### src/rtl/mem_stage_pkg.sv
// Shared definitions for the MEM stage and its neighbours: writeback-select
// encodings, the MEM access FSM states and a word-alignment helper.
package mem_stage_pkg;

  typedef logic [1:0] wb_sel_t;

  localparam wb_sel_t WB_ALU = 2'b00;
  localparam wb_sel_t WB_MEM = 2'b01;
  localparam wb_sel_t WB_NPC = 2'b10;

  typedef enum logic {
    ST_IDLE = 1'b0,
    ST_WAIT = 1'b1
  } mem_state_t;

  localparam int WAIT_CNT_W = 8;

  function automatic logic is_word_aligned(input logic [31:0] addr);
    return (addr[1:0] == 2'b00);
  endfunction

endpackage

### src/rtl/mem_stage_if.sv
// Data-memory request/acknowledge bus between the MEM stage (master) and the
// data memory (slave).
interface mem_stage_if;

  logic        dm_req;
  logic        dm_we;
  logic [31:0] dm_addr;
  logic [31:0] dm_wdata;
  logic        dm_ack;
  logic [31:0] dm_rdata;

  modport master (
    output dm_req,
    output dm_we,
    output dm_addr,
    output dm_wdata,
    input  dm_ack,
    input  dm_rdata
  );

  modport slave (
    input  dm_req,
    input  dm_we,
    input  dm_addr,
    input  dm_wdata,
    output dm_ack,
    output dm_rdata
  );

endinterface

### src/rtl/mem_stage_wb_mux.sv
// Writeback-value select for the MEM/WB register. The unused 2'b11 code
// yields zero so an undefined select never leaks stale data.
module wb_mux
  import mem_stage_pkg::*;
(
  input  wb_sel_t     i_sel,
  input  logic [31:0] i_alu,
  input  logic [31:0] i_mem,
  input  logic [31:0] i_npc,
  output logic [31:0] o_val
);

  // Pick the writeback source by select code
  always_comb begin
    o_val = 32'h0;
    case (i_sel)
      WB_ALU:  o_val = i_alu;
      WB_MEM:  o_val = i_mem;
      WB_NPC:  o_val = i_npc;
      default: o_val = 32'h0;
    endcase
  end

endmodule

### src/rtl/mem_stage.sv
// MEM pipeline stage: issues data-memory accesses, stalls upstream while the
// memory is busy, aborts on timeout and loads the MEM/WB register.
//
// state   | meaning
// --------+-------------------------------------------------------------
// ST_IDLE | no access outstanding; a valid access is requested here and
//         | completes at once if the memory acks in the same cycle
// ST_WAIT | access outstanding, waiting for dm_ack or timeout
module mem_stage
  import mem_stage_pkg::*;
#(
  parameter int TIMEOUT = 255
) (
  input  logic        clk,
  input  logic        rst,
  input  logic        RegWr_EX,
  input  logic        MemWr_EX,
  input  logic        MemRd_EX,
  input  wb_sel_t     WBdata_EX,
  input  logic [31:0] ALUout_EX,
  input  logic [31:0] D,
  input  logic [31:0] npc3,
  input  logic [4:0]  rd3,
  input  logic        RPzero_EX,
  mem_stage_if.master dm,
  output logic        stall,
  output logic        RegWr_MEM,
  output logic [4:0]  rd4,
  output logic [31:0] WBval,
  output logic        mem_err
);

  localparam logic [WAIT_CNT_W-1:0] L_TMO = WAIT_CNT_W'(TIMEOUT);

  mem_state_t            r_state;
  mem_state_t            w_state_nxt;
  logic [WAIT_CNT_W-1:0] r_wait_cnt;
  logic [WAIT_CNT_W-1:0] w_wait_cnt_nxt;
  logic [WAIT_CNT_W-1:0] w_wait_cnt_inc;

  logic        w_mem_op;
  logic        w_valid;
  logic        w_misalign;
  logic        w_req;
  logic        w_complete;
  logic        w_timeout;
  logic [31:0] w_wb_val;

  assign w_mem_op       = MemRd_EX | MemWr_EX;
  assign w_valid        = w_mem_op & ~RPzero_EX & is_word_aligned(ALUout_EX);
  assign w_misalign     = w_mem_op & ~RPzero_EX & ~is_word_aligned(ALUout_EX);
  assign w_wait_cnt_inc = r_wait_cnt + 1'b1;

  // Store wins when both load and store are flagged, since dm_we follows MemWr
  assign dm.dm_req   = w_req;
  assign dm.dm_we    = MemWr_EX;
  assign dm.dm_addr  = ALUout_EX;
  assign dm.dm_wdata = D;
  assign stall       = w_req & ~dm.dm_ack;

  // Next state, request and completion; the timeout fires in the WAIT cycle
  // whose increment brings the count to TIMEOUT, so TIMEOUT is the total
  // number of stall cycles an unanswered access costs. A late ack in that
  // same cycle still completes normally.
  always_comb begin
    w_state_nxt    = r_state;
    w_wait_cnt_nxt = r_wait_cnt;
    w_req          = 1'b0;
    w_complete     = 1'b0;
    w_timeout      = 1'b0;
    case (r_state)
      ST_IDLE: begin
        w_wait_cnt_nxt = '0;
        if (w_valid) begin
          w_req = 1'b1;
          if (dm.dm_ack) begin
            w_complete = 1'b1;
          end else begin
            w_state_nxt = ST_WAIT;
          end
        end else begin
          w_complete = 1'b1;
        end
      end
      ST_WAIT: begin
        if (dm.dm_ack) begin
          w_req       = 1'b1;
          w_complete  = 1'b1;
          w_state_nxt = ST_IDLE;
        end else if (w_wait_cnt_inc == L_TMO) begin
          w_timeout   = 1'b1;
          w_state_nxt = ST_IDLE;
        end else begin
          w_req          = 1'b1;
          w_wait_cnt_nxt = w_wait_cnt_inc;
        end
      end
      default: begin
        w_state_nxt    = ST_IDLE;
        w_wait_cnt_nxt = '0;
      end
    endcase
    if (rst) begin
      w_req = 1'b0;
    end
  end

  // FSM state and wait counter
  always_ff @(posedge clk) begin
    if (rst) begin
      r_state    <= ST_IDLE;
      r_wait_cnt <= '0;
    end else begin
      r_state    <= w_state_nxt;
      r_wait_cnt <= w_wait_cnt_nxt;
    end
  end

  wb_mux u_wb_mux (
    .i_sel (WBdata_EX),
    .i_alu (ALUout_EX),
    .i_mem (dm.dm_rdata),
    .i_npc (npc3),
    .o_val (w_wb_val)
  );

  // MEM/WB register; stalls, aborts and squashes all leave a bubble
  always_ff @(posedge clk) begin
    if (rst) begin
      RegWr_MEM <= 1'b0;
      rd4       <= '0;
      WBval     <= '0;
    end else begin
      RegWr_MEM <= w_complete & RegWr_EX & ~RPzero_EX & ~w_misalign;
      rd4       <= rd3;
      WBval     <= w_wb_val;
    end
  end

  // Sticky error for misaligned or timed-out accesses
  always_ff @(posedge clk) begin
    if (rst) begin
      mem_err <= 1'b0;
    end else if ((r_state == ST_IDLE && w_misalign) || w_timeout) begin
      mem_err <= 1'b1;
    end
  end

endmodule

### src/flat_wrapper.sv
// flat-port wrapper written by rule: the top's interface ports become plain ports
module mem_stage_flat import mem_stage_pkg::*;
#(
  parameter int TIMEOUT = 255
)
  (clk, rst, RegWr_EX, MemWr_EX, MemRd_EX, WBdata_EX, ALUout_EX, D, npc3, rd3, RPzero_EX, stall, RegWr_MEM, rd4, WBval, mem_err, dm_dm_req, dm_dm_we, dm_dm_addr, dm_dm_wdata, dm_dm_ack, dm_dm_rdata);
  mem_stage_if dm_i ();
  input  logic clk;
  input  logic rst;
  input  logic RegWr_EX;
  input  logic MemWr_EX;
  input  logic MemRd_EX;
  input  wb_sel_t WBdata_EX;
  input  logic [31:0] ALUout_EX;
  input  logic [31:0] D;
  input  logic [31:0] npc3;
  input  logic [4:0] rd3;
  input  logic RPzero_EX;
  output logic stall;
  output logic RegWr_MEM;
  output logic [4:0] rd4;
  output logic [31:0] WBval;
  output logic mem_err;
  output wire logic [$bits(dm_i.dm_req)-1:0] dm_dm_req;
  output wire logic [$bits(dm_i.dm_we)-1:0] dm_dm_we;
  output wire logic [$bits(dm_i.dm_addr)-1:0] dm_dm_addr;
  output wire logic [$bits(dm_i.dm_wdata)-1:0] dm_dm_wdata;
  input wire logic [$bits(dm_i.dm_ack)-1:0] dm_dm_ack;
  input wire logic [$bits(dm_i.dm_rdata)-1:0] dm_dm_rdata;
  assign dm_dm_req = dm_i.dm_req;
  assign dm_dm_we = dm_i.dm_we;
  assign dm_dm_addr = dm_i.dm_addr;
  assign dm_dm_wdata = dm_i.dm_wdata;
  assign dm_i.dm_ack = dm_dm_ack;
  assign dm_i.dm_rdata = dm_dm_rdata;
  mem_stage #(.TIMEOUT(TIMEOUT)) u_core (.clk(clk), .rst(rst), .RegWr_EX(RegWr_EX), .MemWr_EX(MemWr_EX), .MemRd_EX(MemRd_EX), .WBdata_EX(WBdata_EX), .ALUout_EX(ALUout_EX), .D(D), .npc3(npc3), .rd3(rd3), .RPzero_EX(RPzero_EX), .dm(dm_i), .stall(stall), .RegWr_MEM(RegWr_MEM), .rd4(rd4), .WBval(WBval), .mem_err(mem_err));
endmodule
### config.mk
export PLATFORM = asap7
export DESIGN_NAME = mem_stage_flat
export DESIGN_NICKNAME = d
export VERILOG_FILES = /design/src/rtl/mem_stage_pkg.sv /design/src/rtl/mem_stage_if.sv /design/src/rtl/mem_stage_wb_mux.sv /design/src/rtl/mem_stage.sv /design/src/flat_wrapper.sv
export SDC_FILE = /design/constraint.sdc
export NUM_CORES = 1
export LEC_CHECK = 0
export BUFFER_PORTS_ARGS = -buffer_cell BUFx2_ASAP7_75t_R
export CORE_AREA = 1 1 11.7 9.8
export CORNER = BC
export DETAILED_ROUTE_END_ITERATION = 10
export DIE_AREA = 0 0 12.7 10.8
export PLACE_DENSITY = 0.94
export SLEW_MARGIN = 20
export SYNTH_ARGS = -nofsm -noshare
export SYNTH_HDL_FRONTEND = slang
export SYNTH_HIERARCHICAL = 1
export SYNTH_MINIMUM_KEEP_SIZE = 0
export SYNTH_SLANG_ARGS = --single-unit
### constraint.sdc
# times in ps, capacitances in fF
create_clock -name clk -period 425 [get_ports clk]
set_clock_uncertainty 15 [all_clocks]
set_input_delay 0 -clock clk [delete_from_list [all_inputs] [get_ports clk]]
set_output_delay 0 -clock clk [all_outputs]
set_load 1 [all_outputs]
==> metrics.cfg, run 1 <==
[layout]
final_cells=750
fillers=422
num_antenna_cells=0
mostFrequentLayoutCell=BUFx2
final_nets=829
final_cell_mix=414 x BUFx2, 72 x AND2x2, 48 x DFFHQNx1
drive_gt1_share_pct=77.7
syn2layout_area_growth_pct=65.7
final_area_sq_um=66.2

[timing]
slew_headroom_pct=40.6
fmax_ghz=4.10
rsz0062_at_grt=false
drv_slew=0
fin_crit_ps=244
tns_ps=0
hold_violations=0
worstMarginPinSlew_ps=190
worst_slack_ps=181
setup_violations=0
holdWs_ps=0.469
min_period_over_period_pct=57.4

[yosys]
async_flop_share_pct=0
yosys_warnings=34
synthCells=348
synth.distinct_cells=27
yosys_register_bits=48
ys_dominant_reg_cell=DFFHQNx1
synth-seq-area-share_pct=35.0
syn_area_sq_um=39.9
avgSynthCellArea_sq_um=0.115
syn_nets=490

[critical_path]
required_ps=410
crit_path_end_kind=output pin
start_kind=flip-flop
worstPathArrival_ps=229
criticalPathCategory=reg2out
crit_fanout=4

[placed_design]
place_area_sq_um=48.8
io_buffer_count=183
numPlacedInstances=513
hpwl_um=771
dpl_worst_slack_ps=229
routabilityCongestion=0.564

[power]
leakage_nw=40.4
p_per_area_nw_per_um2=6270
ir_drop_mv=2.78

[outcome]
outcome=completed

[route]
drtAntennaViolNets=0
vias_per_cell=5.74
drc_errors=0
drt_wl_total_um=1340
drt_iter0_drc=80
wl_m2_um=389
drt-pass1-iter-count=6
wl_per_cell_um=1.78
vias=4302
dr_wl_m4_um=169
dr_wl_m3_um=651

[floorplan]
dieArea_sq_um=137
start_util_pct=43.5
row_count=32
die_w_um=12.7
pin_count=248
core_area_sq_um=91.9
die_y_um=10.8

[global_routing]
track_usage_pct=9.12
grt-ovfl-total=0
grt_max_degree=39
grt_pass1_vias=3694
grt_pass1_wl_um=1630

[cts]
clock-sinks=48
cts_root_buffer=BUFx4
clk_pin_slew_ps=19
numCtsBuffers=5
clkLatencyLatePin_ps=43
cts_tree=done
clockBufferDepth=2
htreeDepth=2
cts_setup_buffers=0

[flow_run]
maxCapViolCount=0

[hold_path]
hold_class=in2reg

[through the flow]
stage	total power [mW]	util [%]
floorplan	0.255	-
global placement	0.282	53.1
detailed placement	0.284	53.1
CTS	0.385	62.1
global route	0.426	72.0
finish	0.415	72.0
[flip-flops by register name, summed over array words and instances, names as in the netlist]
name               cells
u_core/WBval          32
u_core/r_wait_cnt      8
u_core/rd4             5
u_core/RegWr_MEM       1
u_core/mem_err         1
u_core/r_state         1
[critical path, cell delays in order, from the launching register on]
cell	delay, ps
DFFHQNx1	49
OR4x2	38
OR5x1	40
OR2x4	28
OA21x2	17
BUFx2	14
[cell families after synthesis]
logic type,Yosys count,synth area share [%]
DFF,48,35.0
and+or+nand+nor,96,21.6
xor gates and xnor gates,3,1.20
AOI/OAI and AO/OA,73,21.0
buffers and inverters,128,21.1
[final cells by class]
type                    count  area, sq um  share of cell area, %
repair buffers            414         30.2                   45.6
multi-input cells         172         17.5                   26.5
flip-flops and latches     48         14.0                   21.1
inverters                  46         2.06                   3.11
well taps                  64         1.87                   2.82
clock buffers               5        0.510                  0.771
clock inverters             1       0.0729                  0.110
[timing repair]
action	4_1_cts	5_1_grt
hold buffers	106	125
gates resized for setup	0	0
hold endpoints to repair	80	57
[power by group]
group	switching, mW	total [mW]	leakage [nW]	internal [mW]
Sequential	0.00273	0.181	7.79	0.178
Combinational	0.0524	0.151	32.2	0.0986
Clock	0.0535	0.0833	0.429	0.0298
Total	0.109	0.415	40.4	0.307
[synth_stat cells, types with 2 or more instances]
cell type	instances	area share [%]
AND2x2	72	16
AND3x1	6	1.3
AO21x1	35	7.7
AO22x2	31	11
BUFx2	73	13
BUFx3	3	0.66
BUFx4f	3	0.88
BUFx6f	3	1.1
DFFHQNx1	48	35
INVx1	45	4.9
NAND2x1	2	0.44
NOR2x1	3	0.66
OAI21x1	3	0.88
OR3x1	3	0.66
OR4x1	3	0.77
OR5x1	2	0.58
XOR2x2	3	1.2
[metal layers]
metal  GRT usage [%]  vias to the layer above  share of wire (%)
M7                 0                        -                  0
M6             0.462                        0                  0
M5              3.58                        0                9.4
M4              4.77                      143                 13
M3              18.9                      401                 49
M2              16.9                     2035                 29
M1                 -                     1723                  -
[path summary, 6_finish.rpt]
| path | start | to | slack [ps] | depth (start not counted) |
|---|---|---|---|---|
| worst min-delay path | rd3[0] | u_core/rd4[0] | 0.5 | 6 |
| worst min register to register | u_core/r_wait_cnt[6] | u_core/r_wait_cnt[6] | 32 | 2 |
| worst max-delay path | u_core/r_wait_cnt[2] | dm_dm_req | 181 | 5 |
| worst max register to register | u_core/r_wait_cnt[2] | u_core/mem_err | 223 | 5 |
(Power assumes the default switching activity.)
==> inputs of run 2 (changes only) <==
--- a/config.mk
+++ b/config.mk
@@ -6,11 +6,11 @@
 export NUM_CORES = 1
 export LEC_CHECK = 0
 export BUFFER_PORTS_ARGS = -buffer_cell BUFx2_ASAP7_75t_R
-export CORE_AREA = 1 1 11.7 9.8
+export CORE_AREA = 1 1 12.6 10.5
 export CORNER = BC
 export DETAILED_ROUTE_END_ITERATION = 10
-export DIE_AREA = 0 0 12.7 10.8
-export PLACE_DENSITY = 0.94
+export DIE_AREA = 0 0 13.6 11.5
+export PLACE_DENSITY = 0.86
 export SLEW_MARGIN = 20
 export SYNTH_ARGS = -nofsm -noshare
 export SYNTH_HDL_FRONTEND = slang
==> constraint.sdc (replaced) <==
# times in ps, capacitances in fF
create_clock -name clk -period 220 [get_ports clk]
set_clock_uncertainty 15 [all_clocks]
set_input_delay 0 -clock clk [delete_from_list [all_inputs] [get_ports clk]]
set_output_delay 0 -clock clk [all_outputs]
set_load 1 [all_outputs]
==> run 2 against run 1 <==
The run now ends with negative hold slack unresolved. Largest power group unchanged. Highest routed layer unchanged. Global-route usage shrank 0.56 points. Worst hold slack lost 4.4 ps. Non-clock buffer count grew 16. Combinational power grew 95%. Clock power grew 140%.
==> metrics.cfg, run 2 (synthesis results as in run 1) <==
[floorplan]
die_y_um=11.5
row_count=34
die_w_um=13.6
dieArea_sq_um=156
start_util_pct=37.7
core_area_sq_um=106
pin_count=248

[layout]
drive_gt1_share_pct=78.3
final_cell_mix=422 x BUFx2, 72 x AND2x2, 48 x DFFHQNx1
final_nets=845
regMostFlops=u_core/WBval
final_area_sq_um=68.0
mostFrequentLayoutCell=BUFx2
largest_reg_flops=32
num_antenna_cells=0
final_cells=772
largest_registers=u_core/WBval (32), u_core/r_wait_cnt (8), u_core/rd4 (5)
syn2layout_area_growth_pct=70.3

[timing]
holdWs_ps=-3.89
slew_headroom_pct=74.2
setup_violations=0
worstMarginPinSlew_ps=82.6
worst_slack_ps=3.38
rsz0062_at_grt=true
fmax_ghz=4.62
hold_violations=3
fin_crit_ps=217
tns_ps=0
drv_slew=0
min_period_over_period_pct=98.5

[cts]
cts_root_buffer=BUFx4
clk_pin_slew_ps=20
cts_tree=done
clockBufferDepth=2
clkLatencyLatePin_ps=43
clock-sinks=48
numCtsBuffers=5
htreeDepth=2

[outcome]
violations=negative hold slack
outcome=finished with violations

[power]
p_per_area_nw_per_um2=12400
ir_drop_mv=2.87
leakage_nw=42.3
power_mw=0.847

[route]
dr_wl_m4_um=183
drt_iter0_drc=41
vias=4356
wl_per_cell_um=1.78
drtAntennaViolNets=0
dr_wl_m3_um=649
drt_wl_total_um=1370
drt-pass1-iter-count=2
wl_m2_um=401
vias_per_cell=5.64
drc_errors=0

[global_routing]
grt_pass1_vias=3869
track_usage_pct=8.56
grt-ovfl-total=0
grt_pass1_wl_um=1720
grt_max_degree=34

[critical_path]
path_cells=OR4x2 > OR5x1 > OR2x6 > OA21x2 > BUFx3
required_ps=205
critPathCapture=dm_dm_req
start_kind=flip-flop
crit_fanout=3
timing.rr.start=u_core/r_wait_cnt[2]
ff2ff_path_depth=7
crit_family=simple AND/OR/NAND/NOR gates
cp_num_cells=5
crit_path_end_kind=output pin
criticalPathCategory=reg2out
cpPeakStageDelay_ps=40
critPathSlowestCell=DFFHQNx1
r2r_slack_ps=16
worstPathArrival_ps=202
path_buf_inv=1
startpoint=u_core/r_wait_cnt[2]
r2r_end=u_core/mem_err

[hold_path]
hp-start=D[29]
holdPathStages=1
hold_class=in2out

[placed_design]
dpl_worst_slack_ps=27.6
hpwl_um=799
routabilityCongestion=0.565
io_buffer_count=183
place_area_sq_um=49.2
numPlacedInstances=520

[flow_run]
maxCapViolCount=0

[run 2: repair_timing]
action	CTS	global route
resized for setup	1	1
endpoints found under the setup margin	2	1
hold buffers	110	129
endpoints found under the hold margin	80	56
setup buffers	5	0
pin swaps	2	0
[run 2: how the worst min path moves through the flow]
stage	slack (ps)	endpoint
6_report	-4	dm_dm_wdata[29]
5_1_grt	-4	dm_dm_wdata[29]
4_1_cts	-35	u_core/WBval[7]
3_5_place_dp	-15	dm_dm_wdata[14]
3_3_place_gp	-15	dm_dm_wdata[14]
2_1_floorplan	-13	u_core/rd4[0]
[run 2: power by group]
group / internal [mW] / switching [mW] / leakage (nW)
clock network: 0.0937 / 0.109 / 0.701
logic: 0.193 / 0.102 / 33.9
registers: 0.344 / 0.00519 / 7.79
total: 0.631 / 0.216 / 42.3
[run 2: metal layers]
layer / vias up / share of wire [%] / GRT usage (%)
M7: - / 0 / 0
M6: 0 / 0 / 0.370
M5: 0 / 10 / 4.26
M4: 133 / 13 / 3.99
M3: 366 / 47 / 17.5
M2: 2100 / 29 / 15.9
M1: 1757 / - / -
[run 2: area by class of cell]
cell class | instances | area (sq um)
clock inverter | 1 | 0.0729
sequential | 48 | 14.0
clock buffer | 7 | 0.816
tap | 68 | 1.98
fill | 491 | 38.0
timing repair buffer | 430 | 31.5
multi-input combinational | 172 | 17.6
inverter | 46 | 2.06
[run 2: stage by stage]
stage               hold slack, ps  util (%)
finish                       -3.89      64.1
global route                 -3.68      64.1
CTS                          -34.6      55.3
detailed placement           -15.0      46.4
global placement             -15.0      46.4
floorplan                    -12.8         -
[run 2: worst register-to-register path: cells and delay by family, from the launching register on]
kind	cells	stage delay (ps)
flip-flops	1	40
buffers and inverters	3	40
AND/OR/NAND/NOR	4	102
==> inputs of run 3 (changes only) <==
--- a/config.mk
+++ b/config.mk
@@ -5,12 +5,13 @@
 export SDC_FILE = /design/constraint.sdc
 export NUM_CORES = 1
 export LEC_CHECK = 0
-export BUFFER_PORTS_ARGS = -buffer_cell BUFx2_ASAP7_75t_R
-export CORE_AREA = 1 1 12.6 10.5
+export CAP_MARGIN = 20
+export CORE_AREA = 1 1 10.5 8.8
 export CORNER = BC
 export DETAILED_ROUTE_END_ITERATION = 10
-export DIE_AREA = 0 0 13.6 11.5
-export PLACE_DENSITY = 0.86
+export DIE_AREA = 0 0 11.5 9.8
+export DONT_BUFFER_PORTS = 1
+export PLACE_DENSITY = 0.85
 export SLEW_MARGIN = 20
 export SYNTH_ARGS = -nofsm -noshare
 export SYNTH_HDL_FRONTEND = slang
==> constraint.sdc (replaced) <==
# times in ps, capacitances in fF
create_clock -name clk -period 220 [get_ports clk]
set_clock_uncertainty 15 [all_clocks]
set_input_delay 0 -clock clk [delete_from_list [all_inputs] [get_ports clk]]
set_output_delay 0 -clock clk [all_outputs]
set_load 0.5 [all_outputs]
==> run 3 against run 2 <==
Critical path depth fell by 1. Setup slack improved by 2.1 ps. The run still ends with negative hold slack unresolved. First-iteration DRC count rose by 4.9%. Global-route usage rose by 0.83 points. Routed wire length fell by 17%. Worst hold slack got worse by 11 ps. Utilization rose by 8.0 points. Sequential power barely moved. Non-clock buffer count fell by 220. Via count fell by 19%. Power fell by 11%. Critical path type unchanged. Clock power rose by 3%.
==> metrics.cfg, run 3 (synthesis results as in run 1) <==
[layout]
fillers=336
final_nets=625
syn2layout_area_growth_pct=29.0
multi_input_area_sq_um=17.5
regMostFlops=u_core/WBval
drive_gt1_share_pct=68.4
largest_reg_flops=32
mostFrequentLayoutCell=BUFx2
register_area_sq_um=14.0
largest_registers=u_core/WBval (32), u_core/r_wait_cnt (8), u_core/rd4 (5)
num_antenna_cells=0
final_cell_mix=209 x BUFx2, 72 x AND2x2, 48 x DFFHQNx1

[hold_path]
hold_class=in2out

[floorplan]
row_count=28
start_util_pct=55.9
core_area_sq_um=71.4
dieArea_sq_um=113
die_y_um=9.80
pin_count=248
die_w_um=11.5

[global_routing]
grt_max_degree=38
grt_pass1_vias=2971
grt_pass1_wl_um=1370
track_usage_pct=9.39
grt-ovfl-total=0

[cts]
cts_tree=done
ctsResizeCount=0
clk_pin_slew_ps=33
numCtsBuffers=5
cts_root_buffer=BUFx2
clkLatencyLatePin_ps=41
htreeDepth=2
clock-sinks=48
clockBufferDepth=2

[timing]
drv_slew=0
min_period_over_period_pct=97.5
slew_headroom_pct=76.1
holdWs_ps=-15.0
tns_ps=0
worstMarginPinSlew_ps=76.6
fin_crit_ps=215
worst_slack_ps=5.45
rsz0062_at_grt=false
setup_violations=0
hold_violations=98
fmax_ghz=4.66

[critical_path]
required_ps=205
worstPathArrival_ps=200
crit_path_end_kind=output pin
path_buf_inv=0
path_cells=OR4x2 > OR5x1 > OR2x4 > OA21x2
critPathSlowestCell=DFFHQNx1
crit_fanout=3
cpPeakStageDelay_ps=43
criticalPathCategory=reg2out
crit_family=simple AND/OR/NAND/NOR gates
start_kind=flip-flop

[placed_design]
routabilityCongestion=0.562
io_buffer_count=0
dpl_worst_slack_ps=31.9
hpwl_um=610

[route]
drc_errors=0
drt_wl_total_um=1140
drt_iter0_drc=43
drtAntennaViolNets=0
vias=3541
drt-pass1-iter-count=3
wl_per_cell_um=2.10
vias_per_cell=6.56

[flow_run]
maxCapViolCount=0

[power]
swShare_pct=24.5
p_per_area_nw_per_um2=14600
clkPwrFrac_pct=27.8
p_switching_mw=0.184
leakage_nw=32.3
seqPwrFrac_pct=46.6
ir_drop_mv=5.31
power.internal_mw=0.567
p_comb_share_pct=25.6

[outcome]
outcome=finished with violations
violations=negative hold slack

## run 3: cell count changes in the layout (fill, tap and decap cells not counted)
cell,previous run,this run
OR2x4,0,1
BUFx12,1,2
INVx3,1,0
BUFx6f,1,0
INVx5,0,1
BUFx4,5,0
BUFx3,8,6
OR2x6,1,0
BUFx2,422,209
## run 3: repair_timing
| item | in CTS | in global routing |
|---|---|---|
| hold buffers | 103 | 101 |
| endpoints found under the hold margin | 114 | 107 |
| setup endpoints to repair | 2 | 2 |
| setup buffers | 4 | 0 |
| gates cloned | 0 | 0 |
| pin swaps | 0 | 1 |
## run 3: layout make-up
type | instances | share of cell area [%]
Multi-Input combinational cell | 172 | 34.0
Timing Repair Buffer | 210 | 29.9
Inverter | 46 | 3.99
Tap cell | 56 | 3.17
Clock buffer | 7 | 1.61
Clock inverter | 1 | 0.198
Sequential cell | 48 | 27.2
## run 3: worst paths after layout
path | start | endpoint | slack (ps) | cells past startpoint
worst min-delay path | ALUout_EX[20] | dm_dm_addr[20] | -15 | 0
worst max register to register | u_core/r_wait_cnt[5] | u_core/mem_err | 24 | 6
worst min register to register | u_core/r_wait_cnt[6] | u_core/r_wait_cnt[6] | 35 | 2
worst max-delay path | u_core/r_wait_cnt[5] | dm_dm_req | 5 | 4
## run 3: layer usage
layer  global-route usage, %  vias to the layer above  part of all wire [%]  wire, um
M7                         0                        -                     0         0
M6                     0.513                        0                     0         0
M5                      5.07                        0                    10       113
M4                      4.36                      128                    15       171
M3                      18.8                      401                    45       514
M2                      17.5                     1695                    30       336
M1                         -                     1317                     -         -
## run 3: through the flow
stage / power, mW / hold slack, ps / area [sq um] / std cells / utilization (%)
after floorplan: 0.485 / -12.8 / 39.9 / 348 / -
after global placement: 0.459 / -15.0 / 35.4 / 324 / 49.5
after detailed placement: 0.460 / -15.0 / 35.4 / 324 / 49.5
after CTS: 0.706 / -46.2 / 44.2 / 439 / 61.8
after global routing: 0.769 / -15.0 / 51.5 / 540 / 72.1
final: 0.751 / -15.0 / 51.5 / 540 / 72.1
## run 3: power groups by stage
stage	Clock, mW	Combinational, mW	Sequential [mW]
after floorplan	0	0.124	0.361
after global placement	0	0.0975	0.362
after detailed placement	0	0.0980	0.362
after CTS	0.212	0.144	0.350
after global routing	0.218	0.200	0.351
final	0.209	0.192	0.350
